`src/rtl/csa_op_sequencer.sv`:
```
// Self-checking operand initiator for the top_CSA adder/subtractor: LFSR operands, golden compare, pass/fail tally.
// Optional first-failure capture ports are built when CSA_SEQ_FIRST_FAIL_EN is defined.
module csa_op_sequencer #(
    parameter int unsigned WIDTH   = 64,
    parameter int unsigned NUM_OPS = 16,
    parameter int unsigned TIMEOUT = 15,
    parameter logic [63:0] SEED    = 64'h1D872B41C0FFEE01
) (
    input  logic             clock,
    input  logic             reset,
    input  logic             run,
    output logic [WIDTH-1:0] ope1,
    output logic [WIDTH-1:0] ope2,
    output logic             add_sub,
    output logic             start,
    input  logic [WIDTH-1:0] sum,
    input  logic             complete,
    input  logic             cout,
    input  logic             overf,
    output logic             busy,
    output logic             done,
    output logic [15:0]      pass_count,
    output logic [15:0]      fail_count,
    output logic             timeout_err
`ifdef CSA_SEQ_FIRST_FAIL_EN
    ,
    output logic             fail_valid,
    output logic [WIDTH-1:0] fail_ope1,
    output logic [WIDTH-1:0] fail_ope2,
    output logic [WIDTH-1:0] fail_sum,
    output logic             fail_add_sub
`endif
);

    // state | meaning
    // IDLE  | waiting for run
    // ISSUE | start pulse, operands valid, golden registered
    // WAIT  | waiting for complete or timer terminal count
    // CHECK | compare captured result with golden, tally
    // DONE  | run finished, held until run drops
    typedef enum logic [2:0] {
        S_IDLE,
        S_ISSUE,
        S_WAIT,
        S_CHECK,
        S_DONE
    } state_t;

    localparam logic [15:0] LAST_IDX = 16'(NUM_OPS - 1);
    localparam logic [7:0]  TMR_LOAD = 8'(TIMEOUT - 1);

    state_t state, state_nx;

    logic [63:0]      lfsr_a, lfsr_b;
    logic [15:0]      op_idx;
    logic [7:0]       tmr;
    logic [WIDTH-1:0] gold_sum, cap_sum;
    logic             gold_cout, gold_ovf;
    logic             cap_cout, cap_ovf, cap_to;

    logic [WIDTH-1:0] opb_eff;
    logic [WIDTH:0]   gold_wide;
    logic             gold_ovf_c;
    logic             op_ok;
    logic             tmr_tc;
    logic             last_op;
    logic             new_run;

    always_comb begin
        opb_eff    = add_sub ? ~ope2 : ope2;
        gold_wide  = {1'b0, ope1} + {1'b0, opb_eff} + {{WIDTH{1'b0}}, add_sub};
        gold_ovf_c = (ope1[WIDTH-1] == opb_eff[WIDTH-1]) &&
                     (gold_wide[WIDTH-1] != ope1[WIDTH-1]);
        op_ok      = !cap_to && (cap_sum == gold_sum) &&
                     (cap_cout == gold_cout) && (cap_ovf == gold_ovf);
        tmr_tc     = (tmr == 8'd0);
        last_op    = (op_idx >= LAST_IDX);
        new_run    = (state == S_IDLE) && run;
    end

    always_ff @(posedge clock) begin
        if (reset) begin
            state <= S_IDLE;
        end else begin
            state <= state_nx;
        end
    end

    always_comb begin
        state_nx = state;
        start    = 1'b0;
        busy     = 1'b0;
        done     = 1'b0;
        case (state)
            S_IDLE: begin
                if (run) begin
                    state_nx = S_ISSUE;
                end
            end
            S_ISSUE: begin
                start    = 1'b1;
                busy     = 1'b1;
                state_nx = S_WAIT;
            end
            S_WAIT: begin
                busy = 1'b1;
                if (complete || tmr_tc) begin
                    state_nx = S_CHECK;
                end
            end
            S_CHECK: begin
                busy     = 1'b1;
                state_nx = last_op ? S_DONE : S_ISSUE;
            end
            S_DONE: begin
                done = 1'b1;
                if (!run) begin
                    state_nx = S_IDLE;
                end
            end
            default: state_nx = S_IDLE;
        endcase
    end

    // Operands are latched on entry to ISSUE so they stay stable while the LFSRs advance.
    always_ff @(posedge clock) begin
        if (reset) begin
            lfsr_a      <= SEED;
            lfsr_b      <= ~SEED;
            op_idx      <= 16'd0;
            tmr         <= 8'd0;
            ope1        <= '0;
            ope2        <= '0;
            add_sub     <= 1'b0;
            gold_sum    <= '0;
            gold_cout   <= 1'b0;
            gold_ovf    <= 1'b0;
            cap_sum     <= '0;
            cap_cout    <= 1'b0;
            cap_ovf     <= 1'b0;
            cap_to      <= 1'b0;
            pass_count  <= 16'd0;
            fail_count  <= 16'd0;
            timeout_err <= 1'b0;
        end else begin
            if (new_run) begin
                op_idx     <= 16'd0;
                pass_count <= 16'd0;
                fail_count <= 16'd0;
                ope1       <= lfsr_a[WIDTH-1:0];
                ope2       <= lfsr_b[WIDTH-1:0];
                add_sub    <= 1'b0;
            end

            if (state == S_ISSUE) begin
                lfsr_a    <= {lfsr_a[62:0], lfsr_a[63] ^ lfsr_a[62] ^ lfsr_a[60] ^ lfsr_a[59]};
                lfsr_b    <= {lfsr_b[62:0], lfsr_b[63] ^ lfsr_b[62] ^ lfsr_b[60] ^ lfsr_b[59]};
                tmr       <= TMR_LOAD;
                gold_sum  <= gold_wide[WIDTH-1:0];
                gold_cout <= gold_wide[WIDTH];
                gold_ovf  <= gold_ovf_c;
            end

            if (state == S_WAIT) begin
                if (complete) begin
                    cap_sum  <= sum;
                    cap_cout <= cout;
                    cap_ovf  <= overf;
                    cap_to   <= 1'b0;
                end else if (tmr_tc) begin
                    cap_to      <= 1'b1;
                    timeout_err <= 1'b1;
                end else begin
                    tmr <= tmr - 8'd1;
                end
            end

            if (state == S_CHECK) begin
                if (op_ok) begin
                    pass_count <= (pass_count == 16'hFFFF) ? pass_count : pass_count + 16'd1;
                end else begin
                    fail_count <= (fail_count == 16'hFFFF) ? fail_count : fail_count + 16'd1;
                end
                if (!last_op) begin
                    op_idx  <= op_idx + 16'd1;
                    ope1    <= lfsr_a[WIDTH-1:0];
                    ope2    <= lfsr_b[WIDTH-1:0];
                    add_sub <= ~op_idx[0];
                end
            end
        end
    end

`ifdef CSA_SEQ_FIRST_FAIL_EN
    always_ff @(posedge clock) begin
        if (reset || new_run) begin
            fail_valid   <= 1'b0;
            fail_ope1    <= '0;
            fail_ope2    <= '0;
            fail_sum     <= '0;
            fail_add_sub <= 1'b0;
        end else if ((state == S_CHECK) && !op_ok && !fail_valid) begin
            fail_valid   <= 1'b1;
            fail_ope1    <= ope1;
            fail_ope2    <= ope2;
            fail_sum     <= cap_to ? '0 : cap_sum;
            fail_add_sub <= add_sub;
        end
    end
`endif

endmodule

```
`config.mk`:
```
export PLATFORM = ihp-sg13g2
export DESIGN_NAME = csa_op_sequencer
export DESIGN_NICKNAME = d
export VERILOG_FILES = /design/src/rtl/csa_op_sequencer.sv
export SDC_FILE = /design/constraint.sdc
export NUM_CORES = 1
export LEC_CHECK = 0
export BUFFER_PORTS_ARGS = -buffer_cell sg13g2_buf_4
export CAP_MARGIN = 10
export CORE_ASPECT_RATIO = 1.4
export CORE_UTILIZATION = 66
export CTS_CLUSTER_DIAMETER = 50
export DETAILED_ROUTE_END_ITERATION = 6
export GPL_TIMING_DRIVEN = 0
export PLACE_DENSITY = 0.94
export SLEW_MARGIN = 20
export SYNTH_ARGS = -nofsm -noshare
export SYNTH_HDL_FRONTEND = slang
export SYNTH_SLANG_ARGS = --single-unit
```
`constraint.sdc`:
```
create_clock -name clock -period 4.87 [get_ports clock]
set_input_delay 0.2435 -clock clock [delete_from_list [all_inputs] [get_ports clock]]
set_output_delay 0.2435 -clock clock [all_outputs]
set_load 0.05 [all_outputs]
```
==> impl_metrics.env, run 1 <==
export IMPL_yosys_cell_types_count=36
export IMPL_worst_pin_slew_ns=0.491
export IMPL_fin_cells=4494
export IMPL_clock_latency_ns=0.33
export IMPL_internal_power_uw=8480
export IMPL_core_area_sq_mm=0.0745
export IMPL_grt_max_degree=17
export IMPL_failed_checks="max-fanout violations"
export IMPL_pwr_share_seq=0.488
export IMPL_timing_final_crit_share=0.972
export IMPL_pre_cts_ws_ns=-0.966
export IMPL_finish_instance_area_sq_mm=0.0619
export IMPL_slowest_delay_ns=0.24
export IMPL_period_needed_ns=4.73
export IMPL_cts_sink_count=450
export IMPL_hold_path_class="primary input to flop"
export IMPL_gr_usage_all_layers=0.204
export IMPL_fin_ws_ns=0.138
export IMPL_highest_layer="Metal5"
export IMPL_drv_fanout=1
export IMPL_cp_arrival_ns=4.92
export IMPL_dp_cells=4394
export IMPL_cts_htree_levels=4
export IMPL_drt_initial_drc_count=3529
export IMPL_grt_pass1_wl_um=223000
export IMPL_power_uw=11200
export IMPL_endpoint_kind="flop"
export IMPL_start_util=0.669
export IMPL_clock_skew_ns=0.0188
export IMPL_numCtsBuffers=79
export IMPL_clk_pin_slew_ns=0.03
export IMPL_crit_top_cell="buf_2"
export IMPL_chipHeight_um=360
export IMPL_routedWlPerCell_um=34.4
export IMPL_syn_area_sq_mm=0.0498
export IMPL_pin_count=235
export IMPL_combPwrFrac=0.168
export IMPL_syn_area_per_cell_sq_um=14.2
export IMPL_switchingPower_uw=2690
export IMPL_clock_power_share=0.344
export IMPL_viasPerCell=6.75
export IMPL_cpLargestDelayFamily="buffers and inverters"
export IMPL_rsz0062_at_grt="no"
export IMPL_wirelength_um=154000
export IMPL_grt_pass1_vias=28200
export IMPL_cts_buffer_depth=3
export IMPL_diodes=0
export IMPL_placed_cell_area_sq_mm=0.0579
export IMPL_wl_metal2_um=65000
export IMPL_num_vias=30300
export IMPL_antenna_found_initial=0
export IMPL_worstSetupPathType="flop to flop"
export IMPL_die_area_sq_mm=0.0963
export IMPL_synth_seq_cells=450
export IMPL_synthCells=3518
export IMPL_synthFlopType="dfrbpq_1"
export IMPL_power_density_mw_per_mm2=180
export IMPL_num_tap_cells=0
export IMPL_core_rowCount=85
export IMPL_first_pass_iters=5
export IMPL_syn2layout_area_growth_pct=24.2
export IMPL_postRouteAntennaNets=0
export IMPL_cp_num_buf_inv=23
export IMPL_overflow=0
export IMPL_leakagePower_uw=1.28
export IMPL_status="finished with violations"
export IMPL_worstPathRequired_ns=5.06
export IMPL_fin_nets=4547
export IMPL_sw_frac_of_total=0.241
export IMPL_gp_congestion=0.537
export IMPL_finalSetupViolCount=0
export IMPL_cap_violations=0
export IMPL_critPathMaxFanout=8
export IMPL_hpwlAfterDp_um=112000
export IMPL_portBuffers=233
export IMPL_peakVddDrop_mv=6.41
export IMPL_fmax_ghz=0.211
export IMPL_metal4WireLength_um=29200
export IMPL_cts_tree="done"
export IMPL_slew_limit_headroom=0.804
export IMPL_ys_warn_count=1
export IMPL_route_detailed_drc=0
export IMPL_drive_gt1_frac=0.0890
export IMPL_ys_seq_area_frac=0.442
export IMPL_finalHoldViolations=0
export IMPL_clock_root_buffer="buf_16"
export IMPL_die_w_um=267
export IMPL_dr_wl_metal3_um=59300
export IMPL_slowest_stage="dfrbpq_1"
export IMPL_maxSlewViolCount=0
export IMPL_cp_start_kind="flop"
[Yosys cell counts (16+ instances only)]
library cell  number  area share
nand2_1          868        0.13
dfrbpq_1         450        0.44
a21oi_1          410       0.075
buf_1            303       0.044
nor2_1           196       0.029
o21ai_1          190       0.035
xnor2_1          150       0.044
nand3_1          140       0.025
xor2_1           112       0.033
inv_1             82      0.0090
and2_1            73       0.013
nor2b_1           72       0.013
nand2b_1          68       0.012
a22oi_1           58       0.013
nor3_1            49      0.0089
or2_1             39      0.0071
mux2_1            36       0.013
a21o_1            30      0.0076
a221oi_1          28      0.0082
nand4_1           28      0.0061
buf_2             23      0.0042
nor4_1            20      0.0044
and3_1            19      0.0048
nand3b_1          16      0.0041
[what timing repair did]
item,CTS,global route
setup buffers,0,0
pin swaps,0,0
setup endpoints to repair,25,9
hold buffers,0,0
resized for setup,10,2
[cells by family after synthesis]
logic type | Yosys count | synth area share
other | 1 | 0.000146
buffers and inverters | 438 | 0.0685
DFF | 450 | 0.442
and+or+nand+nor | 1608 | 0.260
AOI/OAI and AO/OA | 723 | 0.140
muxes | 36 | 0.0131
xor gates and xnor gates | 262 | 0.0763
[power groups by stage]
stage	clock, uW	sequential (uW)	combinational [uW]
2_1_floorplan	0	5550	992
3_3_place_gp	0	5460	1590
3_5_place_dp	0	5470	1740
4_1_cts	3790	5440	1800
5_1_grt	3930	5460	1990
6_report	3840	5450	1870
[area by class of cell]
class | count | area [sq um]
Buffer | 354 | 2950
Clock buffer | 87 | 3880
Clock inverter | 11 | 74.4
Fill cell | 2609 | 12600
Inverter | 84 | 464
Multi-Input combinational cell | 2629 | 24400
Sequential cell | 450 | 22000
Tie cell | 450 | 3270
Timing Repair Buffer | 429 | 4830
[through the flow]
stage	setup TNS [ns]	utilization	hold WS, ns
after global placement	0	0.758	0.263
after detailed placement	-15.13	0.777	0.265
after global routing	0	0.831	0.0126
after CTS	0	0.831	0.0390
final	0	0.831	0.0916
after floorplan	0	-	0.254
[sequential cells by signal (all words and copies together) (netlist names), 64 cells and up]
register,count
cap_sum,64
ope2,64
lfsr_a,64
ope1,64
gold_sum,64
lfsr_b,64
[layout by cell type, fill, tap and decap left out, drive strengths merged]
| master | netlist | routed |
|---|---|---|
| xor2 | 112 | 112 |
| nor4 | 21 | 21 |
| inv | 84 | 95 |
| xnor2 | 150 | 150 |
| nor3 | 49 | 49 |
| nor2b | 72 | 72 |
| buf | 354 | 870 |
| a21o | 32 | 32 |
| and4 | 3 | 3 |
| nand2b | 68 | 68 |
| dfrbpq | 450 | 450 |
| or4 | 3 | 3 |
| nand2 | 868 | 868 |
| a22oi | 58 | 58 |
| or2 | 39 | 39 |
| nand3b | 16 | 16 |
| and3 | 19 | 19 |
| or3 | 12 | 12 |
| mux2 | 36 | 36 |
| and2 | 73 | 73 |
| a21oi | 415 | 415 |
| a221oi | 28 | 28 |
| nand3 | 140 | 140 |
| nor2 | 197 | 197 |
| o21ai | 190 | 190 |
| nand4 | 28 | 28 |
| tiehi | 1 | 450 |
[per-layer routing]
metal,up-vias,global-route usage
Metal5,-,0
Metal4,144,0.0764
Metal3,2881,0.278
Metal2,13900,0.493
Metal1,13400,-
[path summary, 6_finish.rpt]
kind	slack, ns	cells past startpoint	endpoint	from
setup / recovery	0.14	28	gold_sum[1]	add_sub
hold / removal	0.09	3	cap_sum[54]	sum[54]
setup reg to reg	0.14	28	gold_sum[1]	add_sub
hold reg to reg	0.28	1	op_idx[4]	op_idx[4]
[worst min-delay path, cell delays in order]
cell     delay, ns
buf_4         0.06
nand2_1       0.03
a21oi_1       0.05
Note: power is estimated with default switching activity, not from simulation.
==> run 2: changes to the inputs <==
- PLACE_DENSITY: 0.94 -> 0.89
==> run 2 against run 1 <==
The run still ends with max-fanout violations unresolved. Largest power group unchanged. Sequential share of layout area grew 0.053 points. Non-clock buffer count unchanged. Global-route usage down 1.6 points. Clock skew is 0.0082 ns lower.
==> impl_metrics.env, run 2 (synthesized netlist as in run 1, its figures left out) <==
export IMPL_status="finished with violations"
export IMPL_failed_checks="max-fanout violations"
export IMPL_hold_buffers=0
export IMPL_route_detailed_drc=0
export IMPL_slowest_stage="buf_1"
export IMPL_finalHoldViolations=0
export IMPL_finalSetupViolCount=0
export IMPL_drv_fanout=1
export IMPL_diodes=0
export IMPL_fin_nets=4545
export IMPL_worstSetupPathType="flop to flop"
export IMPL_worstPathRequired_ns=5.06
export IMPL_grt_max_degree=17
export IMPL_drive_gt1_frac=0.0882
export IMPL_regArea_sq_mm=0.0220
export IMPL_slew_limit_headroom=0.811
export IMPL_period_needed_ns=4.71
export IMPL_pre_cts_ws_ns=-1.03
export IMPL_rsz0062_at_grt="no"
export IMPL_gr_usage_all_layers=0.188
export IMPL_cp_start_kind="flop"
export IMPL_worst_pin_slew_ns=0.473
export IMPL_cp_num_buf_inv=18
export IMPL_first_pass_iters=5
export IMPL_wl_metal2_um=63000
export IMPL_mostFrequentLayoutCell="nand2_1"
export IMPL_internal_power_uw=8430
export IMPL_fmax_ghz=0.213
export IMPL_clock_power_share=0.338
export IMPL_clock_skew_ns=0.0107
export IMPL_power_density_mw_per_mm2=178
export IMPL_fin_ws_ns=0.165
export IMPL_peakVddDrop_mv=6.65
export IMPL_slowest_delay_ns=0.36
export IMPL_drt_initial_drc_count=2845
export IMPL_metal4WireLength_um=21900
export IMPL_num_vias=28400
export IMPL_maxSlewViolCount=0
export IMPL_portBuffers=233
export IMPL_final_cell_mix="nand2_1 (868), buf_1 (487), dfrbpq_1 (450), tiehi (450), a21oi_1 (410)"
export IMPL_critPathMaxFanout=8
export IMPL_gp_congestion=0.604
export IMPL_die_w_um=267
export IMPL_viasPerCell=6.33
export IMPL_clk_pin_slew_ns=0.02
export IMPL_syn2layout_area_growth_pct=24.0
export IMPL_core_rowCount=85
export IMPL_dr_wl_metal3_um=56000
export IMPL_path_cells="buf_8 -> buf_8 -> buf_2 -> buf_8 -> buf_1 -> inv_4 -> buf_2 -> buf_1 -> buf_2 -> buf_1 -> buf_2 -> buf_1 -> buf_2 -> buf_1 -> buf_1 -> buf_1 -> buf_1 -> buf_1 -> o21ai_1 -> xnor2_1 -> nand2_1 -> a21oi_1"
export IMPL_cp_arrival_ns=4.89
export IMPL_wirelength_um=142000
export IMPL_numCtsBuffers=77
export IMPL_overflow=0
export IMPL_multi_input_area_sq_mm=0.0244
export IMPL_antenna_found_initial=0
export IMPL_hold_path_class="primary input to flop"
export IMPL_combPwrFrac=0.167
export IMPL_core_area_sq_mm=0.0745
export IMPL_crit_top_cell="buf_1"
export IMPL_chipHeight_um=360
export IMPL_postRouteAntennaNets=0
export IMPL_grt_pass1_wl_um=205000
export IMPL_cts_setup_buffers=0
export IMPL_clock_latency_ns=0.32
export IMPL_leakagePower_uw=1.22
export IMPL_hpwlAfterDp_um=111000
export IMPL_clock_root_buffer="buf_16"
export IMPL_pwr_share_seq=0.494
export IMPL_nFillCells=2877
export IMPL_cts_sink_count=450
export IMPL_cts_buffer_depth=3
export IMPL_endpoint_kind="flop"
export IMPL_num_tap_cells=0
export IMPL_routedWlPerCell_um=31.5
export IMPL_utilization=0.830
export IMPL_switchingPower_uw=2570
export IMPL_start_util=0.669
export IMPL_pin_count=235
export IMPL_cts_tree="done"
export IMPL_sw_frac_of_total=0.234
export IMPL_cts_htree_levels=4
export IMPL_cpLargestDelayFamily="buffers and inverters"
export IMPL_grt_pass1_vias=26400
export IMPL_timing_final_crit_share=0.966
export IMPL_cap_violations=0
export IMPL_die_area_sq_mm=0.0963
[run 2: changes by cell type in the layout (fill, tap and decap cells not counted), sizes merged]
cell | before | now
inv | 95 | 92
buf | 870 | 868
[run 2: layout make-up]
type / instances / share of cell area
timing repair buffer: 429 / 0.0781
buffer: 354 / 0.0477
multi-input combinational: 2629 / 0.395
clock buffer: 85 / 0.0617
sequential: 450 / 0.357
inverter: 84 / 0.00752
clock inverter: 8 / 0.000822
tie: 450 / 0.0528
[run 2: worst min-delay path, stage by stage]
cell and delay (ns):
buf_4 0.06, nand2_1 0.03, a21oi_1 0.05
[run 2: metrics by stage]
stage / power [uW] / setup TNS, ns / hold WS [ns] / instances / cell area, sq um
after floorplan: 6550 / 0 / 0.254 / 3967 / 53100
after global placement: 7070 / 0 / 0.264 / 4200 / 56500
after detailed placement: 7220 / -18.31 / 0.266 / 4396 / 57900
after CTS: 10900 / 0 / 0.0332 / 4489 / 61800
after global routing: 11300 / 0 / 0.0297 / 4489 / 61800
final: 11000 / 0 / 0.0941 / 4489 / 61800
[run 2: worst paths after layout]
check	from	to	slack, ns	depth (start not counted)
max	add_sub	gold_sum[6]	0.16	22
min reg2reg	op_idx[14]	op_idx[14]	0.27	1
max reg2reg	add_sub	gold_sum[6]	0.16	22
min	sum[7]	cap_sum[7]	0.09	3
[run 2: power groups by stage]
stage / clock network (uW) / logic, uW / registers, uW
2_1_floorplan: 0 / 992 / 5550
3_3_place_gp: 0 / 1610 / 5460
3_5_place_dp: 0 / 1750 / 5470
4_1_cts: 3690 / 1790 / 5430
5_1_grt: 3830 / 1970 / 5450
6_report: 3720 / 1840 / 5440
[run 2: repair_timing]
| item | in CTS | in global routing |
|---|---|---|
| setup endpoints to repair | 31 | 20 |
| gates resized for setup | 10 | 2 |
| cloned | 0 | 0 |
[run 2: layer usage]
| layer | vias to the layer above | track usage | share of wire |
|---|---|---|---|
| Metal2 | 13000 | 0.460 | 0.44 |
| Metal5 | - | 0.00259 | 0.0051 |
| Metal4 | 56 | 0.0550 | 0.15 |
| Metal1 | 13400 | - | - |
| Metal3 | 1941 | 0.262 | 0.40 |
==> run 3: changes to the inputs <==
- PLACE_DENSITY: 0.89 -> 0.91
==> run 3 against run 2 <==
The run still ends with max-fanout violations unresolved. Total power rose by 0.50%. Sequential power barely moved. Worst setup slack got worse by 0.043 ns. Combinational power barely moved. Global-route usage rose by 0.65 points. Critical path type unchanged. Largest power group unchanged. Highest routed layer unchanged.
==> impl_metrics.env, run 3 (synthesized netlist as in run 1, its figures left out) <==
export IMPL_status="finished with violations"
export IMPL_failed_checks="max-fanout violations"
export IMPL_period_needed_ns=4.75
export IMPL_cts_sink_count=450
export IMPL_cap_violations=0
export IMPL_rsz0062_at_grt="no"
export IMPL_grt_pass1_vias=27000
export IMPL_cts_tree="done"
export IMPL_clock_skew_ns=0.0113
export IMPL_nFillCells=2752
export IMPL_leakagePower_uw=1.25
export IMPL_pin_count=235
export IMPL_core_area_sq_mm=0.0745
export IMPL_critPathMaxFanout=8
export IMPL_postRouteAntennaNets=0
export IMPL_start_util=0.669
export IMPL_clock_root_buffer="buf_16"
export IMPL_route_detailed_drc=0
export IMPL_endpoint_kind="flop"
export IMPL_reg2reg_depth=27
export IMPL_first_pass_iters=5
export IMPL_num_tap_cells=0
export IMPL_worst_pin_slew_ns=0.481
export IMPL_power_density_mw_per_mm2=179
export IMPL_antenna_found_initial=0
export IMPL_cp_num_buf_inv=15
export IMPL_syn2layout_area_growth_pct=24.0
export IMPL_path_depth=27
export IMPL_mostFrequentLayoutCell="nand2_1"
export IMPL_peakVddDrop_mv=3.59
export IMPL_clk_pin_slew_ns=0.02
export IMPL_gp_congestion=0.570
export IMPL_slowest_stage="buf_1"
export IMPL_gr_usage_all_layers=0.195
export IMPL_grt_max_degree=17
export IMPL_portBuffers=233
export IMPL_slew_limit_headroom=0.808
export IMPL_worstSetupPathType="flop to flop"
export IMPL_finalHoldViolations=0
export IMPL_cp_arrival_ns=4.93
export IMPL_crit_top_cell="buf_8"
export IMPL_drv_fanout=1
export IMPL_fin_nets=4546
export IMPL_worstPathRequired_ns=5.05
export IMPL_startpoint="add_sub"
export IMPL_hold_path_class="primary input to flop"
export IMPL_chipHeight_um=360
export IMPL_multi_input_area_sq_mm=0.0244
export IMPL_viasPerCell=6.54
export IMPL_holdWs_ns=0.0912
export IMPL_overflow=0
export IMPL_routedWlPerCell_um=32.8
export IMPL_placed_cell_area_sq_mm=0.0579
export IMPL_clock_latency_ns=0.33
export IMPL_regArea_sq_mm=0.0220
export IMPL_cpLargestDelayFamily="buffers and inverters"
export IMPL_cts_buffer_depth=3
export IMPL_maxSlewViolCount=0
export IMPL_finalSetupViolCount=0
export IMPL_hold_buffers=0
export IMPL_regToRegStartpoint="add_sub"
export IMPL_drt_initial_drc_count=3266
export IMPL_grt_pass1_wl_um=213000
export IMPL_hpwlAfterDp_um=111000
export IMPL_diodes=0
export IMPL_hold_path_depth=3
export IMPL_num_vias=29300
export IMPL_wirelength_um=147000
export IMPL_die_area_sq_mm=0.0963
export IMPL_die_w_um=267
export IMPL_timing_final_crit_share=0.975
export IMPL_cts_htree_levels=4
export IMPL_drive_gt1_frac=0.0887
export IMPL_slowest_delay_ns=0.32
export IMPL_final_cell_mix="nand2_1 (868), buf_1 (487), dfrbpq_1 (450), tiehi (450), a21oi_1 (410)"
export IMPL_fmax_ghz=0.211
export IMPL_min_from="sum[21]"
export IMPL_finish_instance_area_sq_mm=0.0618
export IMPL_cp_start_kind="flop"
export IMPL_numCtsBuffers=78
export IMPL_core_rowCount=85
## run 3: cell types whose count changed in the layout (fill, tap and decap cells not counted)
cell / change
inv_1: -3
inv_4: +3
buf_8: -2
buf_16: +1
## run 3: layout make-up
class,instances,share of cell area
buffer,354,0.0477
clock buffer,84,0.0616
clock inverter,8,0.00109
inverter,84,0.00751
multi-input combinational,2629,0.394
sequential,450,0.357
tie,450,0.0528
timing repair buffer,429,0.0781
## run 3: worst paths after layout
kind / end / slack (ns)
max: gold_sum[62] / 0.12
min: cap_sum[21] / 0.09
min reg2reg: op_idx[11] / 0.27
max reg2reg: gold_sum[62] / 0.12
## run 3: where the power goes
group | internal, uW | switching (uW) | total, uW
combinational | 618 | 1240 | 1860
sequential | 5300 | 143 | 5440
clock | 2510 | 1240 | 3760
## run 3: timing repair
item | in CTS | in global routing
gates cloned | 0 | 0
hold endpoints to repair | 0 | 0
gates resized for setup | 9 | 3
endpoints found under the setup margin | 28 | 19
setup buffers | 0 | 0
## run 3: worst reg2reg max path, stage delays in order (launching register included)
cell and delay, ns:
dfrbpq_1 0.25, buf_8 0.12, buf_8 0.07, buf_2 0.14, buf_8 0.11, buf_2 0.15
buf_8 0.11, buf_2 0.18, buf_8 0.13, buf_2 0.20, buf_4 0.18, buf_1 0.32
buf_8 0.17, buf_1 0.29, buf_4 0.23, buf_1 0.31, nand2b_1 0.14, a21oi_1 0.09
a221oi_1 0.06, a21oi_1 0.28, nand2_1 0.11, a221oi_1 0.29, or2_1 0.14, o21ai_1 0.05
a21o_1 0.15, o21ai_1 0.10, xnor2_1 0.13, o21ai_1 0.11
## run 3: stage by stage
stage,power [uW],instances,setup TNS (ns),utilization,setup WS (ns)
5_1_grt,11300,4488,0,0.830,0.0105
2_1_floorplan,6550,3967,0,-,2.34
4_1_cts,11000,4488,0,0.830,0.0338
6_report,11100,4488,0,0.830,0.122
3_3_place_gp,7060,4200,0,0.758,1.82
3_5_place_dp,7210,4396,-15.69,0.777,-0.949
## run 3: metal layers
metal	track usage	wire, um	vias to the layer above
Metal1	-	-	13400
Metal2	0.470	64000	13600
Metal3	0.266	57500	2249
Metal4	0.0690	24800	99
Metal5	0.00231	842	-
